==> src/rtl/mem_stage.sv <==
// mem_stage: memory-access stage ahead of write-back.
// Issues loads/stores on a req/gnt/rvalid data bus, stalls the pipeline while
// the access is in flight, and registers the aligned, extended load result.
// Optional response timeout: define DBUS_TIMEOUT_EN.
module mem_stage #(
  parameter int N            = 32,
  parameter int RESP_TIMEOUT = 255
) (
  input  logic         clk,
  input  logic         rst_n,
  input  logic         mem_read,
  input  logic         mem_write,
  input  logic [2:0]   funct3,
  input  logic [N-1:0] alu_out,
  input  logic [N-1:0] store_data,
  output logic         stall,
  output logic         misalign,
  output logic [N-1:0] mem_out,
  output logic         dbus_req,
  output logic         dbus_we,
  output logic [N-1:0] dbus_addr,
  output logic [3:0]   dbus_be,
  output logic [N-1:0] dbus_wdata,
  input  logic         dbus_gnt,
  input  logic         dbus_rvalid,
  input  logic [N-1:0] dbus_rdata,
  output logic         bus_err
);

  typedef enum logic [1:0] {S_IDLE, S_REQ, S_WAIT, S_DONE} state_t;

  state_t       state_q, state_d;
  logic [N-1:0] mem_out_q, mem_out_d;
  logic         timeout;

  logic       is_write;
  logic       is_read;
  logic       access;
  logic [1:0] lane;
  logic [1:0] size;
  logic       aligned;

  // Pick the byte/half selected by the address and sign- or zero-extend it.
  function automatic logic [N-1:0] fmt_load(input logic [2:0]   f3,
                                             input logic [1:0]   ln,
                                             input logic [N-1:0] w);
    logic [7:0]  b;
    logic [15:0] h;
    b = w[8*ln +: 8];
    h = ln[1] ? w[31:16] : w[15:0];
    case (f3)
      3'b000:  fmt_load = {{(N-8){b[7]}}, b};
      3'b001:  fmt_load = {{(N-16){h[15]}}, h};
      3'b100:  fmt_load = {{(N-8){1'b0}}, b};
      3'b101:  fmt_load = {{(N-16){1'b0}}, h};
      default: fmt_load = w;
    endcase
  endfunction

  // Decode access type, size and alignment; store wins over load.
  always_comb begin
    is_write = mem_write;
    is_read  = mem_read & ~mem_write;
    access   = mem_read | mem_write;
    lane     = alu_out[1:0];
    size     = funct3[1:0];
    case (size)
      2'b00:   aligned = 1'b1;
      2'b01:   aligned = ~alu_out[0];
      default: aligned = (alu_out[1:0] == 2'b00);
    endcase
  end

  // Bus request fields track the (stalled, hence stable) instruction inputs.
  always_comb begin
    dbus_we   = is_write;
    dbus_addr = {alu_out[N-1:2], 2'b00};
    case (size)
      2'b00: begin
        dbus_be    = 4'b0001 << lane;
        dbus_wdata = {4{store_data[7:0]}};
      end
      2'b01: begin
        dbus_be    = alu_out[1] ? 4'b1100 : 4'b0011;
        dbus_wdata = {2{store_data[15:0]}};
      end
      default: begin
        dbus_be    = 4'b1111;
        dbus_wdata = store_data;
      end
    endcase
  end

  // Next-state, stall/request outputs and load-result capture.
  always_comb begin
    state_d   = state_q;
    mem_out_d = mem_out_q;
    stall     = 1'b0;
    dbus_req  = 1'b0;
    misalign  = 1'b0;
    case (state_q)
      S_IDLE: begin
        if (access) begin
          if (aligned) begin
            stall   = 1'b1;
            state_d = S_REQ;
          end else begin
            misalign = 1'b1;
          end
        end
      end
      S_REQ: begin
        dbus_req = 1'b1;
        stall    = 1'b1;
        if (dbus_gnt) begin
          if (is_write) begin
            state_d = S_DONE;
          end else if (dbus_rvalid) begin
            mem_out_d = fmt_load(funct3, lane, dbus_rdata);
            state_d   = S_DONE;
          end else begin
            state_d = S_WAIT;
          end
        end else if (timeout) begin
          state_d = S_DONE;
          if (is_read) mem_out_d = '0;
        end
      end
      S_WAIT: begin
        stall = 1'b1;
        if (dbus_rvalid) begin
          mem_out_d = fmt_load(funct3, lane, dbus_rdata);
          state_d   = S_DONE;
        end else if (timeout) begin
          state_d = S_DONE;
          if (is_read) mem_out_d = '0;
        end
      end
      default: begin
        state_d = S_IDLE;
      end
    endcase
  end

  // State and registered load result.
  always_ff @(posedge clk) begin
    if (!rst_n) begin
      state_q   <= S_IDLE;
      mem_out_q <= '0;
    end else begin
      state_q   <= state_d;
      mem_out_q <= mem_out_d;
    end
  end

  assign mem_out = mem_out_q;

`ifdef DBUS_TIMEOUT_EN
  localparam int CNT_W = $clog2(RESP_TIMEOUT + 1);

  logic [CNT_W-1:0] cnt_q, cnt_d;
  logic             bus_err_q, bus_err_d;
  logic             busy;

  // Count cycles spent in REQ/WAIT; the last counted cycle forces DONE.
  always_comb begin
    busy      = (state_q == S_REQ) || (state_q == S_WAIT);
    timeout   = busy && (cnt_q == CNT_W'(RESP_TIMEOUT - 1));
    cnt_d     = busy ? cnt_q + 1'b1 : '0;
    bus_err_d = bus_err_q |
                (timeout && (((state_q == S_REQ) && !dbus_gnt) ||
                             ((state_q == S_WAIT) && !dbus_rvalid)));
  end

  // Timeout counter and sticky error flag.
  always_ff @(posedge clk) begin
    if (!rst_n) begin
      cnt_q     <= '0;
      bus_err_q <= 1'b0;
    end else begin
      cnt_q     <= cnt_d;
      bus_err_q <= bus_err_d;
    end
  end

  assign bus_err = bus_err_q;
`else
  assign timeout = 1'b0;
  assign bus_err = 1'b0;
`endif

endmodule

==> config.mk <==
export PLATFORM = ihp-sg13g2
export DESIGN_NAME = mem_stage
export DESIGN_NICKNAME = d
export VERILOG_FILES = /design/src/rtl/mem_stage.sv
export SDC_FILE = /design/constraint.sdc
export NUM_CORES = 1
export LEC_CHECK = 0
export BUFFER_PORTS_ARGS = -buffer_cell sg13g2_buf_2
export CAP_MARGIN = 20
export CORE_MARGIN = 17
export CORE_UTILIZATION = 35
export CTS_CLUSTER_DIAMETER = 200
export CTS_CLUSTER_SIZE = 5
export DETAILED_ROUTE_END_ITERATION = 10
export MAX_ROUTING_LAYER = Metal4
export PLACE_DENSITY = 0.71
export SETUP_SLACK_MARGIN = 0.5
export SLEW_MARGIN = 5
export SYNTH_ARGS = -nofsm -noshare
export SYNTH_HDL_FRONTEND = slang
export SYNTH_SLANG_ARGS = --single-unit
==> constraint.sdc <==
create_clock -name clk -period 1.4 [get_ports clk]
set_clock_uncertainty 0.1 [all_clocks]
set_input_delay 0.28 -clock clk [delete_from_list [all_inputs] [get_ports clk]]
set_output_delay 0.28 -clock clk [all_outputs]
set_load 0.02 [all_outputs]
## After elaboration in Yosys (flattened, before gate mapping)

Index checks and enable logic that the tools add are counted.

- Bits in registers: 34
- Logic and storage cells: 49

- Bitwise gates (word level): 2
- Reduce and logical (&&, ||, !) cells: 8
- Shifts and indexed selects: 2
- Muxes and demuxes: 24
- Eq/ne operators: 11

Operators with widths:

| kind | number |
|---|---|
| case mux 32 bit (2 select lines) | 2 |
| case mux 32 bit (4 select lines) | 1 |
| 2-to-1 mux 32 bit | 3 |
| variable part select 32 x 6 -> 8 bit | 1 |
| 2-to-1 mux 16 bit | 1 |
| inequality test 2 bit (second input constant) | 5 |
| 2-to-1 mux 1 bit | 8 |
| 2-to-1 mux 2 bit | 4 |
| case mux 4 bit (2 select lines) | 1 |
| == test 3 bit (second input constant) | 2 |
| logical NOT 2 bit | 3 |
| case mux 2 bit (3 select lines) | 1 |
| == test 2 x 1 -> 1 bit (second input constant) | 2 |
| 2-to-1 mux 4 bit | 1 |
| case mux 1 bit (2 select lines) | 2 |
| AND reduction 4 bit | 1 |
| << shifter 1 x 2 -> 4 bit (first input constant) | 1 |
| == test 3 x 1 -> 1 bit (second input constant) | 1 |
| logical NOT 3 bit | 1 |
| AND reduction 3 bit | 1 |
| == test 2 bit (second input constant) | 1 |
| nonzero test 2 bit | 1 |
| OR reduction 2 bit | 1 |
| inverter 1 bit | 1 |
| OR 1 bit | 1 |

## Longest topological paths before layout

Gate-level depths: netlist of run 1.

- Depth in word-level cells: 6
- Mapped depth: 8

## Worst setup path before layout of run 1

OpenSTA, ideal clock, no wires.

- Path type: input -> output
- From: in funct3[1]
- To: out dbus_wdata[24]
- Setup slack: 69 ps
- Buffers on the path: 4
- Arrival time: 951 ps
- Stages: 5
- Required time: 1020 ps
- Cell sequence: buf_2 > buf_2 > buf_2 > buf_1 > o21ai_1

- Word-level cells in the longest chain between the ends: 2

Ends and longest elaborated chain:

| item | line | RTL |
|---|---|---|
| from (decl) | 13 | `input logic [2:0] funct3,` |
| == test 2 x 1 -> 1 bit or logical NOT 2 bit (tied branches) | 78 | `case (size)` |
| case mux 32 bit (2 select lines) * | 78 |  |
| to (decl) | 23 | `output logic [N-1:0] dbus_wdata,` |

Mark *: on every way between the ends. The rest lies on a longest branch, timed or not.

## Final worst setup path of run 1

- From: in funct3[0]
- To: out dbus_be[2]

- Word-level cells in the longest chain between the ends: 2

Ends and longest elaborated chain:

| item | line | RTL |
|---|---|---|
| == test 2 x 1 -> 1 bit or logical NOT 2 bit (tied branches) | 78 |  |
| case mux 4 bit (2 select lines) * | 78 |  |
| to (decl) | 22 | `output logic [3:0] dbus_be,` |

Marked as above.

==> run_results.csv, run 1 <==
group,metric,value,unit
pwr,powerDensity,322,nW/um^2
detailed_routing,initialDrtViolationCount,469,
detailed_routing,vias,4117,
detailed_routing,via_per_inst,6.14,
worst_setup_path,worstPathArrival,900,ps
timing,final.setup.tns,0,ps
job,cap_violations,0,
synthesis,yosysSeqAreaShare,0.294,
cells_and_area,final_common_cell,"buf_2",
cells_and_area,finalNonFillerCells,670,
global_route,grt_first_pass_wirelength,27.8,mm
cts,cts_root_buf,"buf_4",
status,outcome,"completed",
cells_and_area,drive_above_1_share,0.434,
timing,drv_fanout,0,
timing,fin_ws,122,ps
timing,final-hold-violation-count,0,
timing,min_period,1280,ps
worst_setup_path,critPathKind,"input pin to primary output",
cts,clock_path_buffers,2,
timing,worstMarginPinSlew,193,ps
die,rows,33,
worst_setup_path,path_cells,"buf_16 -> buf_8 -> buf_8 -> nor2b_2 -> buf_2 -> buf_8 -> o21ai_1 -> buf_2",
worst_setup_path,slowest_stage,"buf_2",
synthesis,syn-cell-area,5670,sq um
timing,post-route-period-util,0.913,
cells_and_area,antenna_cells,0,
placed_design,dp_hpwl,14.3,mm
pwr,p_leak,510,nW
global_route,grt_max_degree,9,
detailed_routing,ant_nets,0,
cells_and_area,final_cell_area,9080,sq um
worst_setup_path,endpoint_kind,"primary output",
cts,insertion_delay,230,ps
cells_and_area,synthToLayoutAreaGrowth,60.3,%
pwr,ir_worst_vdd,5.49,mV
synthesis,synth_seq_cells,34,
synthesis,yosysTopAreaCellShare,0.294,
timing,rsz0062_at_grt,"yes",
cts,cts_buffers,9,
placed_design,place_area,7160,sq um
detailed_routing,route.detailed.drc,0,
timing,slew_viol_final,0,
cells_and_area,nets,771,
die,fp.dieH,161,um
worst_setup_path,cp_max_fo,6,
timing,setup_violations,0,
placed_design,gp_congestion,0.796,
detailed_routing,drt_first_pass_iters,5,
die,die_w,161,um
detailed_routing,wl_metal2,9.14,mm
timing,max_freq,782,MHz
cts,cts_tree,"done",
die,core_area,15800,sq um
detailed_routing,wire_per_inst,28.2,um
worst_setup_path,slowest_delay,140,ps
synthesis,synth_area_leaders,"dfrbpq_1 (29%), a221oi_1 (8.5%), buf_1 (8.1%)",
pwr,p_total,2.93,mW
global_route,grt_overflow,0,
cts,clock_sinks,34,
detailed_routing,wl_metal3,8.12,mm
timing,maxSlewHeadroom,0.923,
synthesis,yosys.area.top_type,"dfrbpq_1",
cells_and_area,final_cell_mix,"buf_2 (122), buf_1 (70), buf_8 (66), inv_1 (40)",
cts,clk_pin_slew,50,ps
detailed_routing,totalWireLength,18.9,mm
die,initial_core_util,0.359,
worst_hold_path,holdCritPathClass,"input pin to flop",
global_route,antenna_found_initial,0,
synthesis,yosys.cell_types.count,32,
worst_setup_path,required,1020,ps
die,die-area,26000,sq um
synthesis,avgSynthCellArea,12.9,sq um
worst_setup_path,crit_top_cell,"buf_8",
synthesis,netlist_instances,441,
die,tap_cells,0,
cts,cts_max_level,3,
placed_design,dp.cells,604,
worst_setup_path,start_kind,"input pin",
detailed_routing,routed-wl-metal4,1.62,mm
synthesis,synth_warnings,1,
global_route,track_usage,0.130,
placed_design,place_ws,8.17,ps
die,top_level_ports,210,
placed_design,port-buffer-count,146,
global_route,grt_pass1_vias,3994,
-- final cells by class --
type / instances / area, sq um
fill: 852 / 6720
timing repair buffer: 267 / 3460
multi-input combinational: 278 / 3240
sequential: 34 / 1730
tie: 37 / 269
inverter: 39 / 232
clock buffer: 9 / 131
clock inverter: 6 / 32.7
-- path summary, 6_finish.rpt --
path / endpoint / cells past startpoint / startpoint / slack, ps
setup / recovery: dbus_be[2] / 8 / funct3[0] / 120
hold / removal: mem_out[12]$_SDFFE_PN0P_ / 3 / dbus_rdata[12] / 200
setup reg to reg: state_q[0]$_SDFFE_PN0P_ / 10 / state_q[1]$_SDFFE_PN0P_ / 130
hold reg to reg: mem_out[13]$_SDFFE_PN0P_ / 2 / mem_out[13]$_SDFFE_PN0P_ / 230
-- Yosys cell counts --
cell type,count
tiehi,1
mux4_1,1
buf_2,20
nor3_2,2
dfrbpq_1,34
nand3_1,16
a221oi_1,33
nor2b_1,11
a21oi_2,1
o21ai_1,33
a22oi_1,10
nor4_1,16
and3_1,3
and2_1,13
tielo,1
inv_1,39
buf_1,63
or2_1,1
or4_1,1
and4_1,16
nand3b_1,1
buf_8,2
a21oi_1,24
buf_4,3
nand2_2,1
nor2_2,1
nor3_1,24
nor2_1,21
a21o_1,14
nand2_1,16
nand2b_1,2
mux2_1,17
-- routing by layer --
metal,vias to the layer above,global-route usage,part of all wire
Metal4,0,0.00715,0.086
Metal3,252,0.140,0.43
Metal1,1978,-,-
Metal5,-,-,0
Metal2,1887,0.239,0.48
-- stage by stage --
stage               hold WS [ps]  utilization
finish                       200        0.575
global placement             204        0.453
floorplan                    243            -
CTS                          193        0.538
global route                 210        0.575
detailed placement           204        0.453
-- logic make-up (layout without fill, tap and decap cells) --
| family | count (synthesis) | in the layout | share of synthesized area |
|---|---|---|---|
| flip-flops | 34 | 34 | 0.294 |
| AO/OA/AOI/OAI | 115 | 115 | 0.229 |
| buffers and inverters | 127 | 321 | 0.166 |
| AND/OR/NAND/NOR | 145 | 145 | 0.247 |
| other | 2 | 37 | 0.00256 |
| multiplexers | 18 | 18 | 0.0611 |
-- critical path, delay by kind of cell --
kind            cells  cell delay, ps
simple gates        1              30
buf+inv             6             470
compound gates      1             110
-- power by group --
part           internal [mW]  switching (mW)
clock network          0.249           0.266
logic                  0.512           0.467
registers               1.40          0.0301
-- state kept, by name, summed over array words and instances, names as in the netlist --
| signal | cells |
|---|---|
| mem_out | 32 |
| state_q | 2 |
-- timing repair --
action | in CTS | in global routing
resized for setup | 123 | 46
hold buffers | 0 | 0
pin swaps | 18 | 19
endpoints found under the setup margin | 97 | 97
setup buffers | 28 | 23
Note: power is estimated with default switching activity, not from simulation.
==> run 2: changes to the inputs <==
ABC_AREA = 1   (was unset)
PLACE_DENSITY = 0.66   (was 0.71)
SKIP_CTS_REPAIR_TIMING = 1   (was unset)
==> run 2 against run 1 <==
  * Critical path depth is 2 lower
  * Clock power is 1% lower
  * Power is 3.4% higher
  * Utilization is 5.0 points higher
  * Register-to-register slack better by 50 ps
  * Synthesized cell count is 1.8% lower
  * Area after synthesis is 12% lower
  * Flip-flop and latch count stayed put
  * Via count is 16% lower
  * Critical endpoint is now dbus_wdata[10]
==> run_results.csv, run 2 <==
group,metric,value,unit
status,outcome,"completed",
global_route,antenna_found_initial,0,
timing,min_period,1270,ps
cts,clock_path_buffers,2,
cells_and_area,final_common_cell,"buf_2",
worst_setup_path,cp-startpoint,"funct3[0]",
synthesis,yosysMostFrequentCell,"nand2_1",
cts,cts_root_buf,"buf_4",
cells_and_area,largest_reg_flops,32,
cts,cts_max_level,3,
cts,insertion_delay,230,ps
timing,post-route-period-util,0.910,
timing,fin_ws,126,ps
timing,max_freq,785,MHz
synthesis,synth_common_cells,"nand2_1 (95), buf_1 (54), inv_1 (42)",
worst_hold_path,hp-start,"dbus_gnt",
worst_setup_path,crit_family,"buffers and inverters",
placed_design,place_ws,32.4,ps
cells_and_area,synthToLayoutAreaGrowth,73.8,%
timing,rsz0062_at_grt,"yes",
worst_setup_path,slowest_delay,150,ps
synthesis,synth_area_leaders,"dfrbpq_1 (33%), nand2_1 (14%), buf_1 (7.8%)",
placed_design,port-buffer-count,146,
cells_and_area,finish.utilization,0.624,
pwr,p_leak,416,nW
detailed_routing,vias,3463,
worst_setup_path,worstPathArrival,890,ps
timing,drv_fanout,0,
worst_setup_path,start_kind,"input pin",
synthesis,syn-cell-area,5010,sq um
die,fp.dieH,154,um
timing,final-hold-violation-count,0,
detailed_routing,ant_nets,0,
timing,slew_viol_final,0,
detailed_routing,wire_per_inst,26.0,um
detailed_routing,initialDrtViolationCount,185,
detailed_routing,drt_first_pass_iters,6,
placed_design,gp_congestion,0.644,
die,top_level_ports,210,
die,initial_core_util,0.359,
cts,clk_pin_slew,40,ps
cells_and_area,antenna_cells,0,
detailed_routing,route.detailed.drc,0,
cts,clock_sinks,34,
die,die-area,23600,sq um
global_route,grt_pass1_vias,3329,
global_route,grt_max_degree,9,
die,tap_cells,0,
cells_and_area,final_cell_mix,"buf_2 (106), nand2_1 (66), buf_8 (56), buf_1 (52), inv_1 (41)",
pwr,powerDensity,347,nW/um^2
synthesis,ys.flop_type,"dfrbpq_1",
die,die_w,154,um
synthesis,synth_seq_cells,34,
cells_and_area,drive_above_1_share,0.512,
synthesis,avgSynthCellArea,11.6,sq um
worst_setup_path,required,1020,ps
job,cap_violations,0,
synthesis,yosysSeqAreaShare,0.332,
detailed_routing,totalWireLength,16.8,mm
synthesis,yosys.area.top_type,"dfrbpq_1",
pwr,ir_worst_vdd,8.59,mV
global_route,grt_first_pass_wirelength,22.3,mm
synthesis,yosysTopAreaCellShare,0.332,
worst_setup_path,worstReg2RegStart,"state_q[1]$_SDFFE_PN0P_",
timing,worstMarginPinSlew,234,ps
timing,setup_violations,0,
detailed_routing,via_per_inst,5.35,
worst_hold_path,holdCritPathClass,"input pin to flop",
global_route,grt_overflow,0,
worst_setup_path,endpoint_kind,"primary output",
global_route,track_usage,0.117,
timing,maxSlewHeadroom,0.907,
worst_setup_path,path_buf_inv,3,
worst_setup_path,critPathKind,"input pin to primary output",
cells_and_area,nets,748,
cells_and_area,fill_cells,739,
worst_setup_path,cp_max_fo,7,
synthesis,yosys.cell_types.count,23,
cts,cts_buffers,9,
worst_setup_path,slowest_stage,"buf_4",
worst_setup_path,path_cells,"buf_16 -> nor2_2 -> buf_4 -> nand2_1 -> o21ai_1 -> buf_2",
placed_design,dp_hpwl,12.7,mm
die,core_area,13900,sq um
die,rows,31,
synthesis,netlist_instances,433,
cts,cts_tree,"done",
synthesis,synth_warnings,1,
timing,final.setup.tns,0,ps
[run 2: per-stage QoR]
stage | hold slack (ps) | cell area (sq um) | power [mW] | cells
floorplan | 225 | 5620 | 1.93 | 468
global placement | 226 | 6540 | 2.13 | 593
detailed placement | 231 | 6540 | 2.14 | 593
CTS | 134 | 6700 | 2.64 | 608
global route | 132 | 8710 | 3.16 | 647
finish | 141 | 8710 | 3.02 | 647
[run 2: area by class of cell]
class / count / area, sq um / area share
Clock buffer: 9 / 131 / 0.0150
Clock inverter: 6 / 32.7 / 0.00375
Inverter: 44 / 299 / 0.0344
Multi-Input combinational cell: 286 / 2910 / 0.335
Sequential cell: 34 / 1730 / 0.198
Tie cell: 37 / 269 / 0.0308
Timing Repair Buffer: 231 / 3340 / 0.383
[run 2: worst paths after layout]
path                         endpoint  slack, ps  depth (start not counted)
max reg2reg  mem_out[20]$_SDFFE_PN0P_        180                          8
max                    dbus_wdata[10]        130                          6
min reg2reg   state_q[1]$_SDFFE_PN0P_        240                          2
min           state_q[1]$_SDFFE_PN0P_        140                          3
[run 2: worst register-to-register path, stage by stage (launching register included)]
cell	delay (ps)
dfrbpq_2	200
inv_2	30
nand2_2	60
o21ai_1	160
nand2_2	130
buf_8	130
buf_16	90
a21oi_2	70
nor2b_1	130
[run 2: kinds of logic after synthesis]
| group | after synthesis | synth area share |
|---|---|---|
| mux | 8 | 0.0290 |
| simple gates | 211 | 0.342 |
| buf+inv | 111 | 0.169 |
| other cells | 2 | 0.00290 |
| compound gates | 67 | 0.124 |
| flops | 34 | 0.332 |
[run 2: layer usage]
metal	GRT usage	up-vias	routed length, um
Metal1	-	1751	-
Metal2	0.209	1603	9500
Metal3	0.136	109	6730
Metal4	0.00116	0	618
Metal5	-	-	0
[run 2: power by group]
part	switching (mW)	internal [mW]
registers	0.0411	1.43
clock network	0.261	0.248
logic	0.479	0.563
total	0.781	2.24
==> run 3: changes to the inputs <==
CORE_MARGIN = 20   (was 17)
CORE_UTILIZATION = 40   (was 35)
CTS_CLUSTER_DIAMETER = 100   (was 200)
PLACE_DENSITY = 0.74   (was 0.66)
==> run 3 against run 2 <==
  * Sequential share of layout area is 0.37 points higher
  * Flip-flop and latch count stayed put
  * Sequential power hardly changed
  * Via count is 0.61% lower
  * Cell count is 0.62% higher
  * Utilization is 10 points higher
  * Combinational power hardly changed
  * Clock power is 4% higher
  * Fmax is 1.7% lower
  * Power is 0.34% lower
  * Critical path depth is 2 higher
  * First-iteration DRC count is 30% higher
==> run_results.csv, run 3 (same netlist as run 2, synthesis figures left out) <==
group,metric,value,unit
timing,final-hold-violation-count,0,
cells_and_area,largest_reg_flops,32,
detailed_routing,initialDrtViolationCount,240,
global_route,track_usage,0.118,
cells_and_area,final_cell_mix,"buf_2 (111), nand2_1 (69), buf_8 (58), buf_1 (52), inv_1 (41)",
die,tap_cells,0,
job,cap_violations,0,
detailed_routing,drt_first_pass_iters,4,
timing,fin_ws,105,ps
worst_setup_path,cp_max_fo,8,
cells_and_area,finish.utilization,0.725,
worst_hold_path,holdCritPathClass,"input pin to flop",
detailed_routing,totalWireLength,16.8,mm
die,core_area,11800,sq um
timing,post-route-period-util,0.925,
placed_design,port-buffer-count,146,
worst_setup_path,critPathKind,"input pin to primary output",
placed_design,gp_congestion,0.670,
die,initial_core_util,0.425,
detailed_routing,vias,3442,
die,fp.dieH,152,um
cts,cts_buffers,9,
global_route,grt_pass1_vias,3198,
cells_and_area,synthToLayoutAreaGrowth,70.6,%
timing,setup_violations,0,
worst_setup_path,slowest_delay,120,ps
timing,maxSlewHeadroom,0.910,
die,rows,28,
cells_and_area,antenna_cells,0,
global_route,grt_max_degree,9,
timing,rsz0062_at_grt,"yes",
detailed_routing,ant_nets,0,
status,outcome,"completed",
placed_design,place_area,6440,sq um
cts,clock_path_buffers,2,
pwr,p_leak,291,nW
worst_setup_path,endpoint_kind,"primary output",
die,die-area,23100,sq um
cts,cts_root_buf,"buf_4",
cells_and_area,drive_above_1_share,0.482,
worst_setup_path,path_cells,"buf_16 -> buf_1 -> inv_2 -> nor2_2 -> buf_8 -> nand2_2 -> nand3_1 -> buf_2",
cells_and_area,final_common_cell,"buf_2",
pwr,ir_worst_vdd,7.04,mV
timing,slew_viol_final,0,
cts,cts_max_level,3,
worst_setup_path,start_kind,"input pin",
cells_and_area,fill_cells,552,
cells_and_area,nets,751,
placed_design,dp_hpwl,12.7,mm
timing,final.setup.tns,0,ps
global_route,antenna_found_initial,0,
cts,insertion_delay,220,ps
worst_setup_path,required,1020,ps
detailed_routing,route.detailed.drc,0,
timing,min_period,1290,ps
detailed_routing,wire_per_inst,25.8,um
cts,clock_sinks,34,
cts,clk_pin_slew,40,ps
cells_and_area,final_cell_area,8550,sq um
cells_and_area,regArea,1730,sq um
timing,drv_fanout,0,
global_route,grt_overflow,0,
cells_and_area,multi_input_area,2810,sq um
global_route,grt_first_pass_wirelength,21.9,mm
worst_setup_path,worstPathArrival,910,ps
cts,cts_tree,"done",
detailed_routing,via_per_inst,5.29,
die,die_w,152,um
placed_design,place_ws,47.8,ps
timing,worstMarginPinSlew,226,ps
die,top_level_ports,210,
pwr,powerDensity,353,nW/um^2
worst_setup_path,slowest_stage,"buf_8",
timing,max_freq,772,MHz
==> run 3: changes by cell type in the layout (fill, tap and decap cells not counted), moves of 3 or more <==
| cell | change |
|---|---|
| a21oi_1 | +13 |
| a21oi_2 | -13 |
| buf_16 | -3 |
| buf_2 | +5 |
| nand2_1 | +3 |
| nand2_2 | -3 |
| nor2b_1 | +4 |
| nor2b_2 | -4 |
==> run 3: worst max-delay path: cells and delay by family <==
family	cells	cell delay (ps)
buf+inv	5	430
simple gates	3	200
==> run 3: worst paths after layout <==
path	startpoint	endpoint	slack, ps	cells past startpoint
max reg2reg	state_q[1]$_SDFFE_PN0P_	mem_out[16]$_SDFFE_PN0P_	170	9
min reg2reg	mem_out[15]$_SDFFE_PN0P_	mem_out[15]$_SDFFE_PN0P_	260	2
max	funct3[0]	dbus_wdata[30]	110	8
min	rst_n	mem_out[0]$_SDFFE_PN0P_	150	3
==> run 3: final cells by class <==
class / count / share of cell area
repair buffers: 234 / 0.385
multi-input cells: 286 / 0.329
flip-flops and latches: 34 / 0.202
inverters: 44 / 0.0329
tie cells: 37 / 0.0314
clock buffers: 10 / 0.0161
clock inverters: 6 / 0.00382
==> run 3: metal layers <==
| metal | vias to the layer above | track usage | routed length (um) |
|---|---|---|---|
| Metal5 | - | - | 0 |
| Metal4 | 0 | 0.00236 | 685 |
| Metal3 | 139 | 0.123 | 6260 |
| Metal2 | 1546 | 0.229 | 9840 |
| Metal1 | 1757 | - | - |
==> run 3: stage by stage <==
stage | cells | power, mW | hold slack, ps
6_report | 651 | 3.01 | 151
5_1_grt | 651 | 3.14 | 142
4_1_cts | 604 | 2.64 | 153
3_5_place_dp | 588 | 2.12 | 230
3_3_place_gp | 588 | 2.11 | 229
2_1_floorplan | 468 | 1.93 | 225
==> run 3: power by group <==
part           internal [mW]  switching [mW]  total (mW)
clock network          0.257           0.270       0.527
registers               1.43          0.0406        1.47
logic                  0.551           0.465        1.02
total                   2.24           0.775        3.01
